==> src/rtl/counter_123_accum.sv <==
// Frame accumulator for the (1,2,3) counter output stream.
// Sums beats until in_last, then parks the total in a one-entry output buffer.
module counter_123_accum #(
  parameter int unsigned ACC_W = 16,
  parameter bit          SAT   = 1'b1
) (
  input  logic             clk,
  input  logic             rst,
  input  logic             in_valid,
  output logic             in_ready,
  input  logic [3:0]       in_o,
  input  logic             in_last,
  output logic             out_valid,
  input  logic             out_ready,
  output logic [ACC_W-1:0] out_sum,
  output logic [7:0]       out_beats,
  output logic             out_ovf,
  output logic             out_err
);

  localparam logic ST_IDLE  = 1'b0;
  localparam logic ST_ACCUM = 1'b1;

  logic             state_q, state_d;
  logic [ACC_W-1:0] acc_q, acc_d;
  logic [7:0]       beats_q, beats_d;
  logic             ovf_q, ovf_d;
  logic             err_q, err_d;

  logic             out_valid_q, out_valid_d;
  logic [ACC_W-1:0] out_sum_q, out_sum_d;
  logic [7:0]       out_beats_q, out_beats_d;
  logic             out_ovf_q, out_ovf_d;
  logic             out_err_q, out_err_d;

  logic             accept;
  logic [ACC_W-1:0] acc_base;
  logic [ACC_W:0]   sum_wide;
  logic             carry;
  logic [ACC_W-1:0] acc_next;
  logic [7:0]       beats_next;
  logic             ovf_next;
  logic             err_next;

  always_comb begin
    in_ready   = !rst && !(out_valid_q && !out_ready);
    accept     = in_valid && in_ready;
    acc_base   = (state_q == ST_IDLE) ? '0 : acc_q;
    sum_wide   = {1'b0, acc_base} + {{(ACC_W - 3){1'b0}}, in_o};
    carry      = sum_wide[ACC_W];
    // Out-of-range beats are still summed as-is; they only raise err.
    if (carry && SAT) acc_next = {ACC_W{1'b1}};
    else              acc_next = sum_wide[ACC_W-1:0];
    beats_next = (beats_q == 8'hff) ? 8'hff : beats_q + 8'd1;
    ovf_next   = ovf_q | carry;
    err_next   = err_q | (in_o > 4'd11);
  end

  always_comb begin
    state_d     = state_q;
    acc_d       = acc_q;
    beats_d     = beats_q;
    ovf_d       = ovf_q;
    err_d       = err_q;
    out_valid_d = out_valid_q;
    out_sum_d   = out_sum_q;
    out_beats_d = out_beats_q;
    out_ovf_d   = out_ovf_q;
    out_err_d   = out_err_q;

    if (out_ready) out_valid_d = 1'b0;

    if (accept) begin
      if (in_last) begin
        out_valid_d = 1'b1;
        out_sum_d   = acc_next;
        out_beats_d = beats_next;
        out_ovf_d   = ovf_next;
        out_err_d   = err_next;
        state_d     = ST_IDLE;
        acc_d       = '0;
        beats_d     = 8'd0;
        ovf_d       = 1'b0;
        err_d       = 1'b0;
      end else begin
        state_d = ST_ACCUM;
        acc_d   = acc_next;
        beats_d = beats_next;
        ovf_d   = ovf_next;
        err_d   = err_next;
      end
    end
  end

  always_ff @(posedge clk) begin
    if (rst) begin
      state_q     <= ST_IDLE;
      acc_q       <= '0;
      beats_q     <= 8'd0;
      ovf_q       <= 1'b0;
      err_q       <= 1'b0;
      out_valid_q <= 1'b0;
      out_sum_q   <= '0;
      out_beats_q <= 8'd0;
      out_ovf_q   <= 1'b0;
      out_err_q   <= 1'b0;
    end else begin
      state_q     <= state_d;
      acc_q       <= acc_d;
      beats_q     <= beats_d;
      ovf_q       <= ovf_d;
      err_q       <= err_d;
      out_valid_q <= out_valid_d;
      out_sum_q   <= out_sum_d;
      out_beats_q <= out_beats_d;
      out_ovf_q   <= out_ovf_d;
      out_err_q   <= out_err_d;
    end
  end

  assign out_valid = out_valid_q;
  assign out_sum   = out_sum_q;
  assign out_beats = out_beats_q;
  assign out_ovf   = out_ovf_q;
  assign out_err   = out_err_q;

endmodule

==> config.mk <==
export PLATFORM = ihp-sg13g2
export DESIGN_NAME = counter_123_accum
export DESIGN_NICKNAME = d
export VERILOG_FILES = /design/src/rtl/counter_123_accum.sv
export SDC_FILE = /design/constraint.sdc
export NUM_CORES = 1
export LEC_CHECK = 0
export BUFFER_PORTS_ARGS = -buffer_cell sg13g2_buf_4
export CORE_MARGIN = 17
export CORE_UTILIZATION = 53
export CTS_CLUSTER_DIAMETER = 40
export DETAILED_ROUTE_END_ITERATION = 16
export PLACE_DENSITY = 0.75
export SYNTH_ARGS = -nofsm -noshare
export SYNTH_HDL_FRONTEND = slang
export SYNTH_SLANG_ARGS = --single-unit
==> constraint.sdc <==
create_clock -name clk -period 2.6 [get_ports clk]
set_input_delay 0.13 -clock clk [delete_from_list [all_inputs] [get_ports clk]]
set_output_delay 0.13 -clock clk [all_outputs]
set_load 0.01 [all_outputs]
==> results of run 1 <==
[synth_stat cells]
cell | instances | area share
nor2_1 | 33 | 0.042
nor2_2 | 1 | 0.0019
and2_2 | 1 | 0.0019
nand3_1 | 20 | 0.032
nand2_1 | 49 | 0.063
o21ai_1 | 40 | 0.064
a21oi_1 | 29 | 0.046
or2_1 | 7 | 0.011
tiehi | 1 | 0.0013
xor2_1 | 3 | 0.0077
buf_4 | 4 | 0.010
or4_1 | 3 | 0.0077
and4_1 | 3 | 0.0077
buf_1 | 11 | 0.014
a221oi_1 | 3 | 0.0077
nand2_2 | 1 | 0.0019
a21oi_2 | 2 | 0.0051
and2_1 | 12 | 0.019
and3_1 | 5 | 0.011
buf_8 | 4 | 0.017
nand3b_1 | 2 | 0.0045
inv_1 | 14 | 0.013
mux2_1 | 9 | 0.029
xnor2_1 | 3 | 0.0077
nor3_2 | 1 | 0.0029
nor2b_1 | 5 | 0.0080
a22oi_1 | 15 | 0.029
nor3_1 | 7 | 0.011
nor4_2 | 1 | 0.0038
dfrbpq_1 | 54 | 0.47
nor4_1 | 4 | 0.0077
buf_2 | 5 | 0.0080
nand2b_1 | 2 | 0.0032
nand4_1 | 8 | 0.015
a21o_1 | 8 | 0.018
[state kept, by name, indices dropped and copies added (netlist names)]
signal,cells
acc_q,16
out_sum,16
beats_q,8
out_beats,8
err_q,1
out_err,1
out_ovf,1
out_valid,1
ovf_q,1
state_q,1
[area by class of cell]
type | count | share of cell area
clock inverter | 2 | 0.00165
inverter | 14 | 0.0115
clock buffer | 9 | 0.0198
timing repair buffer | 59 | 0.104
multi-input combinational | 277 | 0.403
tie | 54 | 0.0593
sequential | 54 | 0.400
[routing by layer]
layer | routed length [µm] | vias to the layer above | GRT usage | share of wire
Metal1 | - | 1476 | - | -
Metal2 | 5800 | 1324 | 0.214 | 0.53
Metal3 | 4770 | 88 | 0.125 | 0.43
Metal4 | 472 | 0 | 0 | 0.043
Metal5 | 0 | - | 0 | 0
[power by group]
part / total, mW / switching (mW) / internal [mW]
Combinational: 0.117 / 0.0722 / 0.0448
Sequential: 1.15 / 0.00975 / 1.14
Clock: 0.307 / 0.177 / 0.130
Total: 1.58 / 0.259 / 1.32
[path summary, 6_finish.rpt]
path	endpoint
setup / recovery	out_sum[4]$_SDFFE_PP0P_
hold / removal	acc_q[5]$_SDFFE_PP0P_
setup reg to reg	out_sum[4]$_SDFFE_PP0P_
hold reg to reg	ovf_q$_SDFFE_PP0P_
[metrics by stage]
stage / total power [mW] / instance area [µm²]
5_1_grt: 1.64 / 6610
3_5_place_dp: 1.29 / 6470
4_1_cts: 1.59 / 6610
6_report: 1.58 / 6610
3_3_place_gp: 1.28 / 6470
2_1_floorplan: 1.24 / 6060
[worst reg2reg max path, delay by kind of cell, from the launching register on]
kind,cells,stage delay (ps)
flops,1,270
buf+inv,1,170
simple gates,5,1050
compound gates,1,100
[kinds of logic after synthesis]
family,Yosys count,synth area share
AO/OA/AOI/OAI,97,0.170
flip-flops,54,0.466
XOR/XNOR,6,0.0154
other,1,0.00128
AND/OR/NAND/NOR,165,0.256
multiplexers,9,0.0288
buffers and inverters,38,0.0624
==> metrics.txt, run 1 <==
Root Driver=buf_4; delay-heaviest family, CP=simple AND/OR/NAND/NOR gates; CP peak stage delay=350 ps; Data required, critical path=2710 ps; DP HPWL=8.64 mm; DR pass1 iterations=4; dpl cells=458; hold path start=rst; fin crit share=0.665; Worst Tran Pin Value=371 ps; first-pass GRT wire length=18.0 mm; Clk pin slew, worst setup/hold paths=50 ps; FMAX=578 MHz; area occupied by multi-input gates=0.00267 mm²; setup tns final=0 ps; Worst path depth=7; core box area=0.0101 mm²; tap cells=0; Via density=6.16; Ys Warns=1; final net count=478; endpoints failing setup=0; CP bufs+invs=1; DRC=0; worst hold path stage count=2; Buffers on Ports=36; Max IR drop VDD=3.62 mV; ANT cells=0; total leakage power=240 nW; Mapped Area=0.00567 mm²; post-CTS sizing=0; Final WS setup=871 ps; Synth Instances=370; Total Routing Usage GR=0.0819; routed wire length per instance=23.5 µm; vias in the first global route=2900; Die Ht=137 µm; Worst R2R Setup Slack=870 ps; setup fix buffers added after clock tree synthesis=0; Slew HR=0.852; crit path cell chain=buf_1 -> nand4_1 -> or4_1 -> nor2_2 -> and2_1 -> nor3_2 -> o21ai_1; peak fanout along the critical path=7; critical path type=register to register; num ports=37; Clock Sinks=54; Final Core Density=0.655; storage element area=0.00265 mm²; Initial Util=0.562; R2R cell count=7; Worst Hold Class=input port to register; final wirelength=11.0 mm; Distinct cells, synth=35; routed vias=2888; pre-CTS setup slack=907 ps; row count=26; CP arrival=1830 ps; area delta synth->final=16.5%; CTS tree=done; max-fanout violation count=0; origin of the worst setup path=state_q$_SDFFE_PP0P_; hold_buf cts=0; final non-filler cell total=469; routability-driven placement congestion ratio=0.481; Routed Antenna Nets=0; min Tclk post-route=1730 ps; share of layout cells above drive strength 1=0.111; largest net degree at the start of global routing=9; startpoint types=register; Clock Path Buffers=2; CP Capture Type=register; DR iter-0 viols=123; Fin. Hold Viols=0; MaxCap Viol Count=0; post-synthesis sequential area ratio=0.466; initial antenna violation count=0; clock latency on the worst-skew pair=240 ps; Max Slew Vio Count=0; unrepaired setup endpoints after global routing=false; Fin Hold WS=73.2 ps; DIE WIDTH=137 µm; DIE AREA=0.0189 mm²; syn_area_per_cell=15.3 µm²; Seq cells post-synth=54; worst clock skew=3.72 ps; PD cells=239 mW/mm²; commonest non-fill, non-tap cells in the layout=dfrbpq_1, tiehi, nand2_1, buf_4, o21ai_1; CTS buffer count=9; slowest cell on the critical path=or4_1; Reg-to-Reg Start=state_q$_SDFFE_PP0P_; htree depth=3; grt ovf=0; status=complete, no violations; number of fill cells=556
Power figures use the tool's default switching activity.
==> run 2: changes to the inputs <==
--- a/config.mk
+++ b/config.mk
@@ -5,12 +5,13 @@
 export SDC_FILE = /design/constraint.sdc
 export NUM_CORES = 1
 export LEC_CHECK = 0
+export ABC_AREA = 1
 export BUFFER_PORTS_ARGS = -buffer_cell sg13g2_buf_4
 export CORE_MARGIN = 17
 export CORE_UTILIZATION = 53
 export CTS_CLUSTER_DIAMETER = 40
 export DETAILED_ROUTE_END_ITERATION = 16
-export PLACE_DENSITY = 0.75
+export PLACE_DENSITY = 0.76
 export SYNTH_ARGS = -nofsm -noshare
 export SYNTH_HDL_FRONTEND = slang
 export SYNTH_SLANG_ARGS = --single-unit
==> constraint.sdc (replaced) <==
create_clock -name clk -period 1.8 [get_ports clk]
set_input_delay 0.09 -clock clk [delete_from_list [all_inputs] [get_ports clk]]
set_output_delay 0.09 -clock clk [all_outputs]
set_load 0.01 [all_outputs]
==> metrics.txt, run 2 <==
initial antenna violation count=0 (unchanged); largest net degree at the start of global routing=9 (unchanged); syn_area_per_cell=14.8 µm² (-3.5%); CP Capture Type=register; CTS buffer count=9 (unchanged); Design Power=2.20 mW (+39%); final net count=492 (+2.9%); post-synthesis sequential area ratio=0.523 (+0.0567); worst clock skew=5.64 ps (+1.92 ps); ANT cells=0 (unchanged); top cell type's share of synthesized area=0.523 (+0.0567); number of fill cells=459 (-17%); endpoints failing setup=27 (+27); core box area=0.00916 mm² (-9.2%); unrepaired setup endpoints after global routing=true; max-fanout violation count=0 (unchanged); num ports=37 (unchanged); area delta synth->final=30.5%; storage element area=0.00265 mm² (about the same); htree depth=3 (unchanged); status=finished with violations; Worst Hold Class=input port to register; DR pass1 iterations=4 (unchanged); Worst Tran Pin Value=265 ps (-106 ps); Max Slew Vio Count=0 (unchanged); CTS tree=done; Final WS setup=-33.4 ps (-904 ps); PD cells=333 mW/mm² (+40%); Root Driver=buf_4; first-pass GRT wire length=15.0 mm (-16%); Seq cells post-synth=54 (unchanged); Slew HR=0.894 (+0.0422); area occupied by multi-input gates=0.00213 mm² (-20%); DR iter-0 viols=169 (+37%); synth top area cells=dfrbpq_1, nand2_1, o21ai_1, inv_1, nand2_2; Synth Instances=342 (-7.6%); final wirelength=9.18 mm (-17%); commonest non-fill, non-tap cells in the layout=nand2_1, tiehi, dfrbpq_1, inv_1, buf_4; Total Routing Usage GR=0.0761 (-0.00577); share of layout cells above drive strength 1=0.230 (+0.119); startpoint types=register; Max IR drop VDD=5.46 mV (+51%); fin crit share=1.02 (+0.353); Clock Path Buffers=2 (unchanged); Die Ht=132 µm (-4.2%); DRC=0 (unchanged); Ys Warns=1 (unchanged); peak fanout along the critical path=7 (unchanged); tap cells=0 (unchanged); routed vias=2476 (-14%); MaxCap Viol Count=0 (unchanged); min Tclk post-route=1830 ps (+104 ps); pre-CTS setup slack=-94.8 ps (-1000 ps); DP HPWL=6.90 mm (-20%); commonest non-fill, non-tap cell in the layout=nand2_1; FMAX=545 MHz (-5.7%); DIE WIDTH=132 µm (-4.2%); Mapped Area=0.00506 mm² (-11%); Clock Sinks=54 (unchanged); DIE AREA=0.0173 mm² (-8.2%); ys flop type=dfrbpq_1; grt ovf=0 (unchanged); Initial Util=0.552 (-0.00993); row count=25 (-3.8%); Routed Antenna Nets=0 (unchanged); most common cell in the netlist=nand2_1; most instantiated cells after synthesis=nand2_1, dfrbpq_1, inv_1; routability-driven placement congestion ratio=0.512 (+6.4%); routed wire length per instance=19.0 µm (-19%); clock latency on the worst-skew pair=240 ps (about the same); total leakage power=195 nW (-19%); leading area contributor after synthesis=dfrbpq_1; failing checks=setup timing; vias in the first global route=2611 (-10%); Via density=5.13 (-17%); Data required, critical path=1920 ps (-790 ps); Buffers on Ports=36 (unchanged); CP arrival=1950 ps (+120 ps); Distinct cells, synth=24 (-31%); Fin. Hold Viols=0 (unchanged); Clk pin slew, worst setup/hold paths=50 ps (about the same); critical path type=register to register
## run 2: cell count changes after synthesis, sizes merged, moves of 7 or more
cell,before,now
a22oi,15,3
inv,14,45
nand3,20,13
nand4,8,1
a21o,8,0
mux2,9,0
nor2,34,17
nand2,50,106
and2,13,2
buf,24,14
or2,7,0
## run 2: per-layer routing
layer / vias to the layer above / wire [µm] / track usage
Metal5: - / 0 / 0
Metal1: 1351 / - / -
Metal4: 0 / 241 / 0.00108
Metal3: 44 / 4060 / 0.115
Metal2: 1081 / 4870 / 0.199
## run 2: cell families after synthesis
| logic type | synth area share |
|---|---|
| xor+xnor | 0.0201 |
| compound gates | 0.138 |
| buf+inv | 0.0735 |
| simple gates | 0.244 |
| flops | 0.523 |
| other cells | 0.00143 |
## run 2: worst paths after layout
| check | start | endpoint | slack, ps | depth (start not counted) |
|---|---|---|---|---|
| worst max-delay path | state_q$_SDFFE_PP0P_ | acc_q[12]$_SDFFE_PP0P_ | -30 | 17 |
| worst min-delay path | out_ready | out_valid$_SDFF_PP0_ | 70 | 4 |
| worst max register to register | state_q$_SDFFE_PP0P_ | acc_q[12]$_SDFFE_PP0P_ | -30 | 17 |
| worst min register to register | out_sum[0]$_SDFFE_PP0P_ | out_sum[0]$_SDFFE_PP0P_ | 300 | 2 |
## run 2: area by class of cell
cell class / instances / share of cell area
clock buffer: 9 / 0.0198
clock inverter: 2 / 0.00165
inverter: 45 / 0.0371
multi-input combinational: 228 / 0.323
sequential: 54 / 0.401
tie: 54 / 0.0594
timing repair buffer: 91 / 0.158
## run 2: power by group
| group | switching [mW] | internal [mW] | total [mW] |
|---|---|---|---|
| registers | 0.00698 | 1.64 | 1.64 |
| logic | 0.0763 | 0.0434 | 0.120 |
| clock network | 0.249 | 0.188 | 0.437 |
| total | 0.333 | 1.87 | 2.20 |
## run 2: timing repair
action / in CTS / in global routing
setup endpoints to repair: 32 / 34
cloned: 0 / 0
hold buffers: 2 / 1
setup buffers: 21 / 4
pin swaps: 6 / 12
endpoints found under the hold margin: 1 / 1
gates resized for setup: 10 / 26
## run 2: critical path, stage by stage (launching register included)
cell      delay (ps)
dfrbpq_2         220
buf_2             90
nand3_1           90
o21ai_1           90
nand2_1          100
nand2_2           50
nand2_2           50
nand2_2           40
nand3_1          120
nor3_2           100
nand4_1          160
nor3_2           110
nand3_1          100
buf_4            120
buf_16            80
nand2_2           40
nand2_1           70
a21oi_2           70
## run 2: stage by stage
stage	util	instances	TNS [ps]	hold slack [ps]	area (µm²)
2_1_floorplan	-	395	-6160	213	5450
3_3_place_gp	0.661	446	0	244	6060
3_5_place_dp	0.661	446	-1800	247	6060
4_1_cts	0.704	480	-6.28	14.3	6450
5_1_grt	0.720	483	-6720	47.2	6600
6_report	0.720	483	-348	69.6	6600
==> run 3: changes to the inputs <==
==> constraint.sdc (replaced) <==
create_clock -name clk -period 1.9 [get_ports clk]
set_input_delay 0.095 -clock clk [delete_from_list [all_inputs] [get_ports clk]]
set_output_delay 0.095 -clock clk [all_outputs]
set_load 0.01 [all_outputs]
==> metrics.txt, run 3 (same netlist as run 2, synthesis figures left out) <==
vias in the first global route=2490 (-4.6%); MaxCap Viol Count=0 (unchanged); CTS tree=done; DR pass1 iterations=4 (unchanged); Clock Path Buffers=2 (unchanged); endpoints failing setup=0 (-100%); hold path start=in_last; min Tclk post-route=1820 ps (-15.3 ps); Routed Antenna Nets=0 (unchanged); Total Routing Usage GR=0.0701 (-0.00595); Finished Cell Area=0.00636 mm² (-3.6%); DIE WIDTH=132 µm (unchanged); setup tns final=0 ps (+348 ps); largest net degree at the start of global routing=9 (unchanged); Clock Sinks=54 (unchanged); routability-driven placement congestion ratio=0.514 (+0.47%); Root Driver=buf_4; Via density=5.09 (-0.74%); CP Capture Type=register; Post-Place Cell Area=0.00603 mm² (-0.51%); status=complete, no violations; number of fill cells=474 (+3.3%); first-pass GRT wire length=14.0 mm (-6.9%); Fin. Hold Viols=0 (unchanged); Initial Util=0.552 (unchanged); worst clock skew=3.96 ps (-1.68 ps); tap cells=0 (unchanged); commonest non-fill, non-tap cell in the layout=nand2_1; max-fanout violation count=0 (unchanged); DRC=0 (unchanged); Slew HR=0.896 (+0.00226); CTS buffer count=9 (unchanged); Top cell by count, worst path=nand2_2; DR iter-0 viols=122 (-28%); delay-heaviest family, CP=simple AND/OR/NAND/NOR gates; Max IR drop VDD=2.98 mV (-45%); share of layout cells above drive strength 1=0.227 (-0.00303); Reg-to-Reg Start=state_q$_SDFFE_PP0P_; routed vias=2356 (-4.8%); DIE AREA=0.0173 mm² (unchanged); CP arrival=1920 ps (-30 ps); final wirelength=8.47 mm (-7.7%); final non-filler cell total=463 (-4.1%); crit path cell chain=buf_1 -> nand3_1 -> nor2b_2 -> nand2_2 -> nand2_2 -> nand2_2 -> nand2_2 -> nand3_1 -> nor3_2 -> nand4_1 -> nor3_2 -> nand3_1 -> buf_4 -> nand2_1 -> nand2_1 -> a21oi_1; unrepaired setup endpoints after global routing=true; area delta synth->final=25.7%; Worst Tran Pin Value=260 ps (-5.66 ps); fin crit share=0.957 (-0.0616); clock latency on the worst-skew pair=230 ps (about the same); row count=25 (unchanged); critical path type=register to register; Die Ht=132 µm (unchanged); PD cells=326 mW/mm² (-2.2%); Fin Hold WS=79.5 ps (+9.95 ps); initial antenna violation count=0 (unchanged); slowest cell on the critical path=dfrbpq_2; Buffers on Ports=36 (unchanged); core box area=0.00916 mm² (unchanged); routed wire length per instance=18.3 µm (-3.8%); grt ovf=0 (unchanged); CP peak stage delay=220 ps (about the same); dpl cells=442 (-0.90%); storage element area=0.00265 mm² (about the same); final net count=472 (-4.1%); Data required, critical path=2000 ps (+80 ps); DP HPWL=6.58 mm (-4.6%); CP bufs+invs=2 (-1); startpoint types=register; total leakage power=203 nW (+4.5%); Worst Hold Class=input port to register; htree depth=3 (unchanged); peak fanout along the critical path=8 (+1); commonest non-fill, non-tap cells in the layout=nand2_1, tiehi, dfrbpq_1, inv_1, buf_4; ANT cells=0 (unchanged); Max Slew Vio Count=0 (unchanged); origin of the worst setup path=state_q$_SDFFE_PP0P_; FMAX=550 MHz (+0.84%); num ports=37 (unchanged); Clk pin slew, worst setup/hold paths=50 ps (about the same); area occupied by multi-input gates=0.00211 mm² (-1.0%)
[run 3: changes by cell type in the layout (fill, tap and decap cells not counted), sizes merged]
cell	delta
buf	-18
dlygate4sd3	-2
[run 3: layer usage]
metal,vias to the layer above,wire length (µm),global-route usage,part of all wire
Metal1,1309,-,-,-
Metal2,1008,4400,0.172,0.52
Metal3,39,3930,0.115,0.46
Metal4,0,128,0,0.015
Metal5,-,0,0,0
[run 3: repair_timing]
item,4_1_cts,5_1_grt
gates resized for setup,3,27
pin swaps,0,5
hold endpoints to repair,1,0
cloned,0,0
hold buffers,1,0
setup buffers,2,7
endpoints found under the setup margin,28,34
[run 3: path summary, 6_finish.rpt]
| path | endpoint | slack [ps] | cells after the start |
|---|---|---|---|
| max | acc_q[0]$_SDFFE_PP0P_ | 80 | 16 |
| min | out_valid$_SDFF_PP0_ | 80 | 3 |
| max reg2reg | acc_q[0]$_SDFFE_PP0P_ | 80 | 16 |
| min reg2reg | out_beats[4]$_SDFFE_PP0P_ | 300 | 2 |
[run 3: final cells by class]
class                           count  area share
Multi-Input combinational cell    228       0.332
Inverter                           45      0.0385
Sequential cell                    54       0.417
Tie cell                           54      0.0616
Timing Repair Buffer               71       0.129
Clock buffer                        9      0.0205
Clock inverter                      2     0.00171
[run 3: report_power, final]
group	total, mW	switching, mW	internal [mW]
combinational	0.106	0.0684	0.0378
sequential	1.56	0.00700	1.55
clock	0.409	0.231	0.178
[run 3: through the flow]
stage	setup slack [ps]	utilization	total power, mW
CTS	23.2	0.677	2.08
detailed placement	-76.5	0.658	1.68
floorplan	-153	-	1.64
finish	81.9	0.694	2.07
global placement	40.4	0.658	1.67
global route	-86.6	0.694	2.14
[run 3: worst reg2reg max path: cells and delay by family, from the launching register on]
kind	cells	stage delay [ps]
buffers and inverters	2	220
AO/OA/AOI/OAI	1	80
flip-flops	1	220
AND/OR/NAND/NOR	13	1150
